--- src/rtl/latch_write_sequencer.sv ---
// Write sequencer for a bank of level-sensitive D latches on a shared data bus.
// Each accepted write runs setup, enable-pulse and hold phases around a stable D.
module latch_write_sequencer #(
   parameter int unsigned WIDTH     = 8,
   parameter int unsigned N_LATCH   = 4,
   parameter int unsigned ADDR_W    = 2,
   parameter int unsigned SETUP_CYC = 1,
   parameter int unsigned PULSE_CYC = 2,
   parameter int unsigned HOLD_CYC  = 1
) (
   input  logic               clk,
   input  logic               reset_n,
   input  logic               wr_valid,
   output logic               wr_ready,
   input  logic [ADDR_W-1:0]  wr_addr,
   input  logic [WIDTH-1:0]   wr_data,
   output logic [WIDTH-1:0]   latch_D,
   output logic [N_LATCH-1:0] latch_E,
   output logic               done,
   output logic               err
);

   localparam int unsigned MAX_SP  = (SETUP_CYC > PULSE_CYC) ? SETUP_CYC : PULSE_CYC;
   localparam int unsigned MAX_CYC = (MAX_SP > HOLD_CYC) ? MAX_SP : HOLD_CYC;
   localparam int unsigned CNT_W   = (MAX_CYC > 1) ? $clog2(MAX_CYC) : 1;

   typedef enum logic [1:0] {StIdle, StSetup, StPulse, StHold} state_e;

   state_e             state_q, state_d;
   logic [CNT_W-1:0]   cnt_q, cnt_d;
   logic [ADDR_W-1:0]  addr_q;
   logic [WIDTH-1:0]   data_q;
   logic [N_LATCH-1:0] en_q, en_d;
   logic               done_q, done_d;
   logic               err_q, err_d;
   logic               accept;
   logic               addr_ok;
   logic               load;

   assign accept  = wr_valid && (state_q == StIdle);
   assign addr_ok = 32'(wr_addr) < N_LATCH;

   always_ff @(posedge clk or negedge reset_n) begin
      if (!reset_n) begin
         state_q <= StIdle;
         cnt_q   <= '0;
      end else begin
         state_q <= state_d;
         cnt_q   <= cnt_d;
      end
   end

   // Counter is loaded with (phase length - 1) on entry and counts down to zero.
   always_comb begin
      state_d = state_q;
      cnt_d   = cnt_q;
      load    = 1'b0;
      unique case (state_q)
         StIdle: begin
            if (accept && addr_ok) begin
               state_d = StSetup;
               cnt_d   = CNT_W'(SETUP_CYC - 1);
               load    = 1'b1;
            end
         end
         StSetup: begin
            if (cnt_q == '0) begin
               state_d = StPulse;
               cnt_d   = CNT_W'(PULSE_CYC - 1);
            end else begin
               cnt_d = cnt_q - CNT_W'(1);
            end
         end
         StPulse: begin
            if (cnt_q == '0) begin
               state_d = StHold;
               cnt_d   = CNT_W'(HOLD_CYC - 1);
            end else begin
               cnt_d = cnt_q - CNT_W'(1);
            end
         end
         StHold: begin
            if (cnt_q == '0) begin
               state_d = StIdle;
            end else begin
               cnt_d = cnt_q - CNT_W'(1);
            end
         end
         default: state_d = StIdle;
      endcase
   end

   // Enables follow the next state so they are registered and aligned to the pulse phase.
   always_comb begin
      en_d   = (state_d == StPulse) ? (N_LATCH'(1) << addr_q) : '0;
      done_d = (state_q == StHold) && (cnt_q == '0);
      err_d  = accept && !addr_ok;
   end

   always_ff @(posedge clk or negedge reset_n) begin
      if (!reset_n) begin
         addr_q <= '0;
         data_q <= '0;
         en_q   <= '0;
         done_q <= 1'b0;
         err_q  <= 1'b0;
      end else begin
         if (load) begin
            addr_q <= wr_addr;
            data_q <= wr_data;
         end
         en_q   <= en_d;
         done_q <= done_d;
         err_q  <= err_d;
      end
   end

   assign wr_ready = (state_q == StIdle);
   assign latch_D  = data_q;
   assign latch_E  = en_q;
   assign done     = done_q;
   assign err      = err_q;

endmodule

--- config.mk ---
export PLATFORM = asap7
export DESIGN_NAME = latch_write_sequencer
export DESIGN_NICKNAME = d
export VERILOG_FILES = /design/src/rtl/latch_write_sequencer.sv
export SDC_FILE = /design/constraint.sdc
export NUM_CORES = 1
export LEC_CHECK = 0
export BUFFER_PORTS_ARGS = -buffer_cell BUFx3_ASAP7_75t_R
export CORE_ASPECT_RATIO = 0.6
export CORE_MARGIN = 3
export CORE_UTILIZATION = 35
export CORNER = BC
export DETAILED_ROUTE_END_ITERATION = 6
export PLACE_DENSITY = 0.6
export SYNTH_ARGS = -nofsm -noshare
export SYNTH_HDL_FRONTEND = slang
export SYNTH_SLANG_ARGS = --single-unit
--- constraint.sdc ---
# times in ps, capacitances in fF
create_clock -name clk -period 157 [get_ports clk]
set_input_delay 15.7 -clock clk [delete_from_list [all_inputs] [get_ports clk]]
set_output_delay 15.7 -clock clk [all_outputs]
set_load 1 [all_outputs]
* Yosys cells after proc, flatten, opt, wreduce, memory -nomap -nowiden
Cells that the tools add are included.
** Operators by class
- Add/subtract/negate cells :: 1
- Eq/ne operators :: 5
- Shift-type cells :: 1
- Muxes and demuxes :: 12
- Bitwise logic cells :: 1
- Reduce and logical (&&, ||, !) cells :: 4
** Operators by type and width (number)
- 2-bit two-way mux :: 4
- 2-bit one-hot mux with 4 select lines :: 1
- 2-bit equality test, second input constant :: 3
- 1-bit two-way mux :: 5
- 4-bit two-way mux :: 1
- 1-bit by 2-bit << shifter with 4-bit output, first input constant :: 1
- 1-bit one-hot mux with 3 select lines :: 1
- 2-bit by 1-bit equality test with 1-bit output, second input constant :: 1
- 1-bit logical AND :: 2
- 2-bit logical NOT :: 1
- 2-bit by 1-bit != test with 1-bit output, second input constant :: 1
- 2-bit OR reduction :: 1
- 1-bit NOT :: 1
- 1-bit subtractor, second input constant :: 1
** Word-level totals
- Register bits :: 18
- Input port bits :: 13

* Depth between registers and ports, before layout
Gate-level depths: netlist of run 1.
- Depth in word-level cells :: 6
- Gate-level depth with buffers :: 4

* Worst setup path after synthesis of run 1
OpenSTA, ideal clock, no wires.
- Kind :: register to register
- Start point :: register state_q[1]
- End point :: register en_q[0] (netlist: latch_E[0])
- Arrival :: 111.9 ps
- Setup slack :: 30.3 ps
- Cell stages (with the launch flop) :: 4
- Path through :: DFFASRHQNx1 INVx1 AND3x1 OA211x2
** On the way
- Word-level cells in the longest chain between the ends :: 6
- Elaborated cells between the ends (all ways) :: 12
- Classes of those cells :: 4 x eq/ne; 6 x mux; 2 x reduce/logical
** Ends and longest elaborated chain
- start, declared :: RTL line 29 : state_e state_q, state_d;
- start signal, assigned :: RTL line 45 : state_q <= StIdle;
- start signal, assigned :: RTL line 48 : state_q <= state_d;
- 2-bit logical NOT :: RTL line 40, 58
- 1-bit logical AND :: RTL line 40 : assign accept = wr_valid && (state_q == StIdle);
- 2-bit two-way mux :: RTL line 60 : if (accept && addr_ok) begin
- 2-bit one-hot mux with 4 select lines * :: RTL line 58 : unique case (state_q)
- 2-bit equality test * :: RTL line 95 : en_d = (state_d == StPulse) ? (N_LATCH'(1) << addr_q) : '0;
- 4-bit two-way mux * :: RTL line 95
- via en_d[0] :: RTL line 33 : logic [N_LATCH-1:0] en_q, en_d;
- end signal, assigned :: RTL line 112 : en_q <= en_d;
- end, declared :: RTL line 33
Mark *: on every way through the listed nets, which the timed path passes. The rest lies on a longest branch.
A chain may end at the register's enable or synchronous reset.

* Worst setup path in the final report of run 1
- Start point :: register state_q[1]
- End point :: register data_q[2] (netlist: latch_D[2])
** On the way
- Word-level cells in the longest chain between the ends :: 4
** Ends and longest elaborated chain
- 2-bit logical NOT * :: RTL line 40, 58
- 1-bit logical AND :: RTL line 40
- 1-bit two-way mux :: RTL line 60
- 1-bit two-way mux * :: RTL line 58
- end signal, assigned :: RTL line 110 : data_q <= wr_data;
- end, declared :: RTL line 32 : logic [WIDTH-1:0] data_q;
Every way passes the cells marked *; elsewhere a longest branch is shown, timed or not.

==> results of run 1 <==
==> stage by stage <==
step / hold WS, ps / setup WS [ps] / std cells / cell area (µm²)
6_report: 5.630 / 6.809 / 163 / 16.40
5_1_grt: 3.741 / 5.537 / 163 / 16.40
4_1_cts: 5.088 / 8.800 / 163 / 16.40
3_5_place_dp: 19.71 / 12.78 / 146 / 15.06
3_3_place_gp: 19.66 / 14.57 / 146 / 15.06
2_1_floorplan: -1.204 / 30.28 / 93 / 12.22
==> worst min-delay path, cell delays in order <==
cell    delay [ps]
BUFx2           10
BUFx3           11
AO21x2          16
==> final timing paths <==
kind                               to  depth (start not counted)
hold reg to reg                  done                          1
min in group asynchronous   addr_q[0]                          3
setup reg to reg           latch_D[2]                          2
max in group asynchronous  latch_D[1]                          3
hold / removal             latch_D[0]                          3
setup / recovery           latch_D[2]                          2
==> Yosys cell counts <==
cell type,count
AOI211x1,1
AND3x1,4
BUFx3,1
DFFASRHQNx1,18
AND2x2,2
BUFx6f,1
XNOR2x2,1
AND3x2,1
TIEHIx1,1
NOR2x1,10
OA21x2,1
INVx1,19
AO21x2,10
BUFx2,1
TIELOx1,1
OA211x2,4
==> cell type report <==
| cell class | instances | area (µm²) |
|---|---|---|
| clock buffer | 4 | 0.3937 |
| fill | 168 | 13.34 |
| inverter | 19 | 0.8311 |
| multi-input combinational | 34 | 3.426 |
| sequential | 18 | 6.823 |
| tap | 30 | 0.8748 |
| tie | 19 | 0.8311 |
| timing repair buffer | 39 | 3.222 |
==> sequential cells by signal, indices dropped and copies added (netlist names) <==
| signal | count |
|---|---|
| cnt_q | 1 |
| addr_q | 2 |
| latch_D | 8 |
| latch_E | 4 |
| state_q | 2 |
| done | 1 |
==> logic make-up (layout without fill, tap and decap cells) <==
group,Yosys count,count (layout),synth area share (%)
other,2,19,0.7624
AND/OR/NAND/NOR,17,17,13.09
XOR/XNOR,1,1,1.398
buffers and inverters,22,62,9.911
AO/OA/AOI/OAI,16,16,15.37
flip-flops,18,18,59.47
==> power breakdown <==
part	internal, mW	switching (mW)	total [mW]	leakage [nW]
Clock	0.0545	0.0536	0.108	0.283
Combinational	0.222	0.145	0.367	5.07
Sequential	0.273	0.0637	0.336	2.01
Total	0.549	0.262	0.811	7.36
==> per-layer routing <==
| metal | global-route usage, % | part of all wire [%] | up-vias |
|---|---|---|---|
| M2 | 4.049 | 38 | 393 |
| M5 | 1.038 | 7.7 | 0 |
| M3 | 3.183 | 35 | 46 |
| M6 | 0 | 0 | 0 |
| M4 | 2.854 | 18 | 17 |
| M1 | - | - | 324 |
| M7 | 0 | 0 | - |
==> metrics.txt, run 1 <==
I/O Buffers=26; Post-Syn Instances=76; syn_area_per_cell=0.1510 µm²; Setup CP Type=flop to flop; cts bufs inserted=3; Worst-path clk slew=23 ps; startpoint types=flop; Routed WL=246 µm; Cell variety after synth=16; diode count=0; r2r setup slk=7 ps; initial core utilization=38.58%; Leak=7.362 nW; kind of cell adding the most delay to the critical path=flip-flops; Final Setup Violations=0; CTS resizes=0; row cnt=15; max incr delay on CP=57 ps; FF-to-FF Start=state_q[1]; Pwr Total=811.4 µW; crit path buf inv count=0; Final period util=95.66%; H-tree Lvls=1; grt total ovfl=0; CTS root buffer=BUFx2; leading cell type in the layout, fill and taps excluded=BUFx3; cells along the critical path=AND3x2 -> AO21x2; CTS Hold Bufs=13; HPWL after DPL=200.1 µm; Max-slew headroom=78.61%; Setup TNS Final=0 ps; register area share after synthesis=59.47%; Ports=28; run status=completed; CTS tree=done; final hold violations=0; Hold Crit Start=wr_data[0]; vias=780; antenna viol nets, final=0; fin util=55.15%; die width=13.39 µm; first drt pass iteration count=4; unrepaired setup endpoints after global routing=false; GRT Total Usage=2.202%; Final Slew Violations=0; Synth area leader=DFFASRHQNx1; M2 WL=94 µm; class of the worst hold path=primary input to flop; worst slew pin tran=68.46 ps; die footprint=139.7 µm²; Final nets=147; Synth Warn #=1; P per Cell Area=49470 nW/µm²; largest net degree at the start of global routing=21; Skew-Pair Late Insertion Delay=33 ps; fmax=6.658 GHz; top post-synthesis cells by area=DFFASRHQNx1, AO21x2, NOR2x1; Max VDD drop=0.007928 V; drt drc=0; most frequent cells in the layout=BUFx3, INVx1, DFFASRHQNx1, TIEHIx1, BUFx2; Synth top area share=59.47%; vias in the first global route=729; first-pass GRT wire length=376 µm; initial DRC count=20; Via density=4.785; crit-path max FO=20; die height=10.44 µm; total of max-cap violations=0; RePlAce Congestion=0.4772; M4 WL=44 µm; postcts setup bufs=0; WP data required=177 ps; core box area=29.74 µm²; crit path from=state_q[1]; Final Critical Period=150.2 ps; CP Capture Type=flop; clock sink total=18; M3 wire len=87 µm; skew final=2.544 ps; Yosys reg bits=18; CP max stage cell=DFFASRHQNx1; share of cells above drive strength 1=46.62%; Worst EP arrival=171 ps; Netlist Area Pre-Place=11.47 µm²; area delta synth->final=42.95%; Max clock buf depth=2; DR WL/cell=1.509 µm
No activity file was read; power rests on OpenSTA's default activity.
==> run 2, diff against run 1 <==
Settings changed: GPL_TIMING_DRIVEN set to 0, PLACE_DENSITY 0.6 to not set.
==> run 2 against run 1 <==
  * Clock skew is 0.31 ps lower
  * Critical path depth stayed put
  * Clock-buffer cell count stayed put
  * Sequential share of layout area is 0.76 points lower
  * Maximum frequency is 3.1% higher
  * Register-to-register slack better by 11 ps
  * Die area stayed put
  * Clock power hardly changed
  * Core utilization is 1.0 points higher
  * Global-route usage hardly changed
  * Cell area is 1.9% higher
==> metrics.txt, run 2 (synthesis results as in run 1) <==
run status=completed; grt total ovfl=0; Hold EP=latch_D[3]; Setup CP Type=flop to output port; initial core utilization=38.58%; core box area=29.74 µm²; cts bufs inserted=3; Hold Slack=5.919 ps; leading cell type in the layout, fill and taps excluded=BUFx3; vias in the first global route=766; first-pass GRT wire length=376 µm; CTS tree=done; RePlAce Congestion=0.4666; M2 WL=88 µm; drt drc=0; Leak=7.679 nW; WP data required=141 ps; diode count=0; r2r setup slk=18 ps; Setup TNS Final=0 ps; Worst Reg-to-Reg Cells=3; Worst-path clk slew=22 ps; die height=10.44 µm; RR Endpoint=latch_E[3]; area delta synth->final=45.62%; Skew-Pair Late Insertion Delay=33 ps; startpoint types=flop; first drt pass iteration count=5; Max-slew headroom=81.48%; Hold Crit Start=wr_data[3]; HPWL after DPL=207.9 µm; Via density=4.747; share of cells above drive strength 1=47.79%; H-tree Lvls=1; worst slew pin tran=59.26 ps; unrepaired setup endpoints after global routing=false; fmax=6.865 GHz; Final Setup Violations=0; GRT Total Usage=2.226%; final hold violations=0; Final Critical Period=145.7 ps; crit-path max FO=6; most frequent cells in the layout=BUFx3, INVx1, DFFASRHQNx1, TIEHIx1, BUFx2; DR WL/cell=1.488 µm; M3 wire len=90 µm; Top Layer Used=M5; class of the worst hold path=primary input to flop; initial DRC count=5; antenna viol nets, final=0; CTS resizes=0; die width=13.39 µm; I/O Buffers=26; vias=788; die footprint=139.7 µm²; hold-critical path depth=3; CP Capture Type=output port; Routed WL=247 µm; Final period util=92.78%; postcts setup bufs=0; Final Slew Violations=0; Max clock buf depth=2; FF-to-FF Start=state_q[1]; P per Cell Area=49200 nW/µm²; total of max-cap violations=0; clock sink total=18; Ports=28; row cnt=15; Worst EP arrival=130 ps; M4 WL=45 µm; skew final=2.238 ps; Max VDD drop=0.008923 V; max reg flops=8; CTS root buffer=BUFx2; Final nets=150; largest net degree at the start of global routing=19
## run 2: cell types whose count changed in the layout (fill, tap and decap cells not counted), sizes merged
cell and change:
BUF +3
## run 2: area by class of cell
class / instances / area [µm²]
buffer: 3 / 0.3062
clock buffer: 4 / 0.3937
fill: 171 / 13.03
inverter: 19 / 0.8311
multi-input combinational: 34 / 3.426
sequential: 18 / 6.823
tap: 30 / 0.8748
tie: 19 / 0.8311
timing repair buffer: 39 / 3.222
## run 2: per-layer routing
metal  up-vias  GRT usage [%]
M4          18          2.713
M2         391          4.121
M5           0          1.355
M1         330              -
M3          49          3.097
M6           0              0
M7           -              0
## run 2: how the worst max path moves through the flow
stage	start	endpoint	slack (ps)
final	state_q[1]	wr_ready	11
after global routing	state_q[1]	wr_ready	5
after CTS	state_q[1]	wr_ready	10
after detailed placement	state_q[1]	latch_E[3]	22
after global placement	state_q[1]	latch_E[2]	24
after floorplan	state_q[1]	latch_E[0]	30
## run 2: repair_timing
action,in CTS,in global routing
hold buffers,13,0
hold endpoints to repair,29,0
endpoints found under the setup margin,0,0
## run 2: power breakdown
part / leakage, nW / total [mW] / internal [mW] / switching [mW]
combinational: 5.38 / 0.379 / 0.231 / 0.148
sequential: 2.01 / 0.336 / 0.273 / 0.0638
clock: 0.283 / 0.107 / 0.0545 / 0.0524
## run 2: worst max-delay path: stages, from the launching register on
cell and delay (ps):
DFFASRHQNx1 58, AND2x2 24, BUFx3 13
## run 2: per-stage QoR
stage	setup slack, ps	util (%)	total power, mW	cells	area, µm²
after detailed placement	22.09	51.67	0.7218	149	15.37
after floorplan	30.28	-	0.5881	93	12.22
after CTS	10.37	56.18	0.8346	166	16.71
after global routing	5.215	56.18	0.8613	166	16.71
after global placement	23.84	51.67	0.7172	149	15.37
final	11.33	56.18	0.8221	166	16.71
==> run 3, diff against run 2 <==
Settings changed: CORE_UTILIZATION 35 to 30.
==> run 3 against run 2 <==
  * Die area up 8.0%
  * Critical path depth did not move
  * Hold slack worse by 0.17 ps
  * Cell area up 0.35%
  * Clock skew is 0.16 ps lower
  * Clock power hardly changed
  * Register-to-register slack about the same
  * First-iteration DRC count grew to 5.6 times the previous value
  * Non-clock buffer count stayed put
  * Core utilization down 7.3 points
  * Combinational power hardly changed
  * Maximum frequency increased by 0.74%
  * Critical endpoint unchanged
  * Largest cell class unchanged
==> metrics.txt, run 3 (synthesis results as in run 1) <==
design internal power=558.3 µW; crit path buf inv count=1; Leak=7.679 nW; DR WL/cell=1.506 µm; Final Setup Violations=0; Routed WL=253 µm; area delta synth->final=46.13%; vias=831; Final Cell Area=16.77 µm²; Hold Slack=5.752 ps; Pwr Total=823.5 µW; antenna viol nets, final=0; max incr delay on CP=58 ps; CTS root buffer=BUFx2; diode count=0; Max VDD drop=0.009200 V; Skew-Pair Late Insertion Delay=33 ps; Setup CP Type=flop to output port; crit-path max FO=6; Worst EP arrival=129 ps; H-tree Lvls=1; Final Slew Violations=0; WP data required=141 ps; class of the worst hold path=primary input to flop; postcts setup bufs=0; HPWL after DPL=206 µm; I/O Buffers=26; cts bufs inserted=3; initial core utilization=33.46%; kind of cell adding the most delay to the critical path=flip-flops; share of cells above drive strength 1=47.79%; dpl cell area=15.43 µm²; final hold violations=0; grt total ovfl=0; first-pass GRT wire length=389 µm; worst slew pin tran=60.09 ps; row cnt=16; total of max-cap violations=0; core box area=34.29 µm²; fin util=48.89%; largest net degree at the start of global routing=19; pre-CTS setup slack=22.25 ps; Fill cells=191; vias in the first global route=787; Final period util=92.10%; Max-slew headroom=81.22%; Max clock buf depth=2; most frequent cells in the layout=BUFx3, INVx1, DFFASRHQNx1, TIEHIx1, BUFx2; Setup TNS Final=0 ps; drt drc=0; CP max stage cell=DFFASRHQNx1; die width=13.98 µm; Final Critical Period=144.6 ps; unrepaired setup endpoints after global routing=false; Via density=4.946; initial DRC count=28; die height=10.79 µm; sw frac=32.20%; fmax=6.916 GHz; max reg flops=8; Comb pwr share=46.3%; first drt pass iteration count=2; Ports=28; dpl cells=151; final non-filler cell total=168; GRT Total Usage=2.131%; cells along the critical path=AND2x2 -> BUFx3; CP Capture Type=output port; P per Cell Area=49110 nW/µm²; run status=completed; startpoint types=flop; Sequential Power Share=40.7%; clock power share=13.0%; die footprint=150.9 µm²; RePlAce Congestion=0.4869; skew final=2.075 ps; leading cell type in the layout, fill and taps excluded=BUFx3; CTS tree=done; Sw Pwr=265.2 µW; Final nets=150; final worst slack=12.40 ps; clock sink total=18; Worst-path clk slew=22 ps
## run 3: worst register-to-register path, stage by stage (launching register included)
cell and delay (ps):
DFFASRHQNx1 58, INVx1 15, AND3x1 28, OA211x2 24
## run 3: per-layer routing
| layer | global-route usage [%] | vias up | wire length (µm) |
|---|---|---|---|
| M3 | 2.970 | 54 | 87 |
| M1 | - | 330 | - |
| M7 | 0 | - | 0 |
| M4 | 2.189 | 18 | 42 |
| M6 | 0 | 0 | 0 |
| M2 | 3.975 | 429 | 88 |
| M5 | 1.659 | 0 | 35 |
## run 3: area by class of cell
class | instances | area [µm²] | area share, %
plain buffers | 3 | 0.3062 | 1.826
clock buffers | 4 | 0.3937 | 2.348
inverters | 19 | 0.8311 | 4.957
multi-input cells | 34 | 3.426 | 20.43
flip-flops and latches | 18 | 6.823 | 40.70
well taps | 32 | 0.9331 | 5.565
tie cells | 19 | 0.8311 | 4.957
repair buffers | 39 | 3.222 | 19.22
## run 3: path summary, 6_finish.rpt
path                            start         end  slack [ps]  cells past startpoint
min reg2reg                     cnt_q        done          45                      1
max reg2reg                state_q[1]  latch_E[0]          19                      3
max in group asynchronous     reset_n  state_q[0]         134                      3
min                        wr_data[0]  latch_D[0]           6                      3
max                        state_q[1]    wr_ready          12                      2
min in group asynchronous     reset_n  latch_D[0]           7                      3
## run 3: timing repair
item / 4_1_cts / 5_1_grt
hold endpoints to repair: 29 / 0
hold buffers: 13 / 0
resized for setup: 0 / 0
## run 3: power by group through the flow
stage                     registers [mW]  logic, mW  clock network (mW)
after floorplan                    0.334      0.254                   0
after global placement             0.339      0.378                   0
after detailed placement           0.341      0.381                   0
after CTS                          0.335      0.389               0.110
after global routing               0.342      0.405               0.114
final                              0.335      0.381               0.107
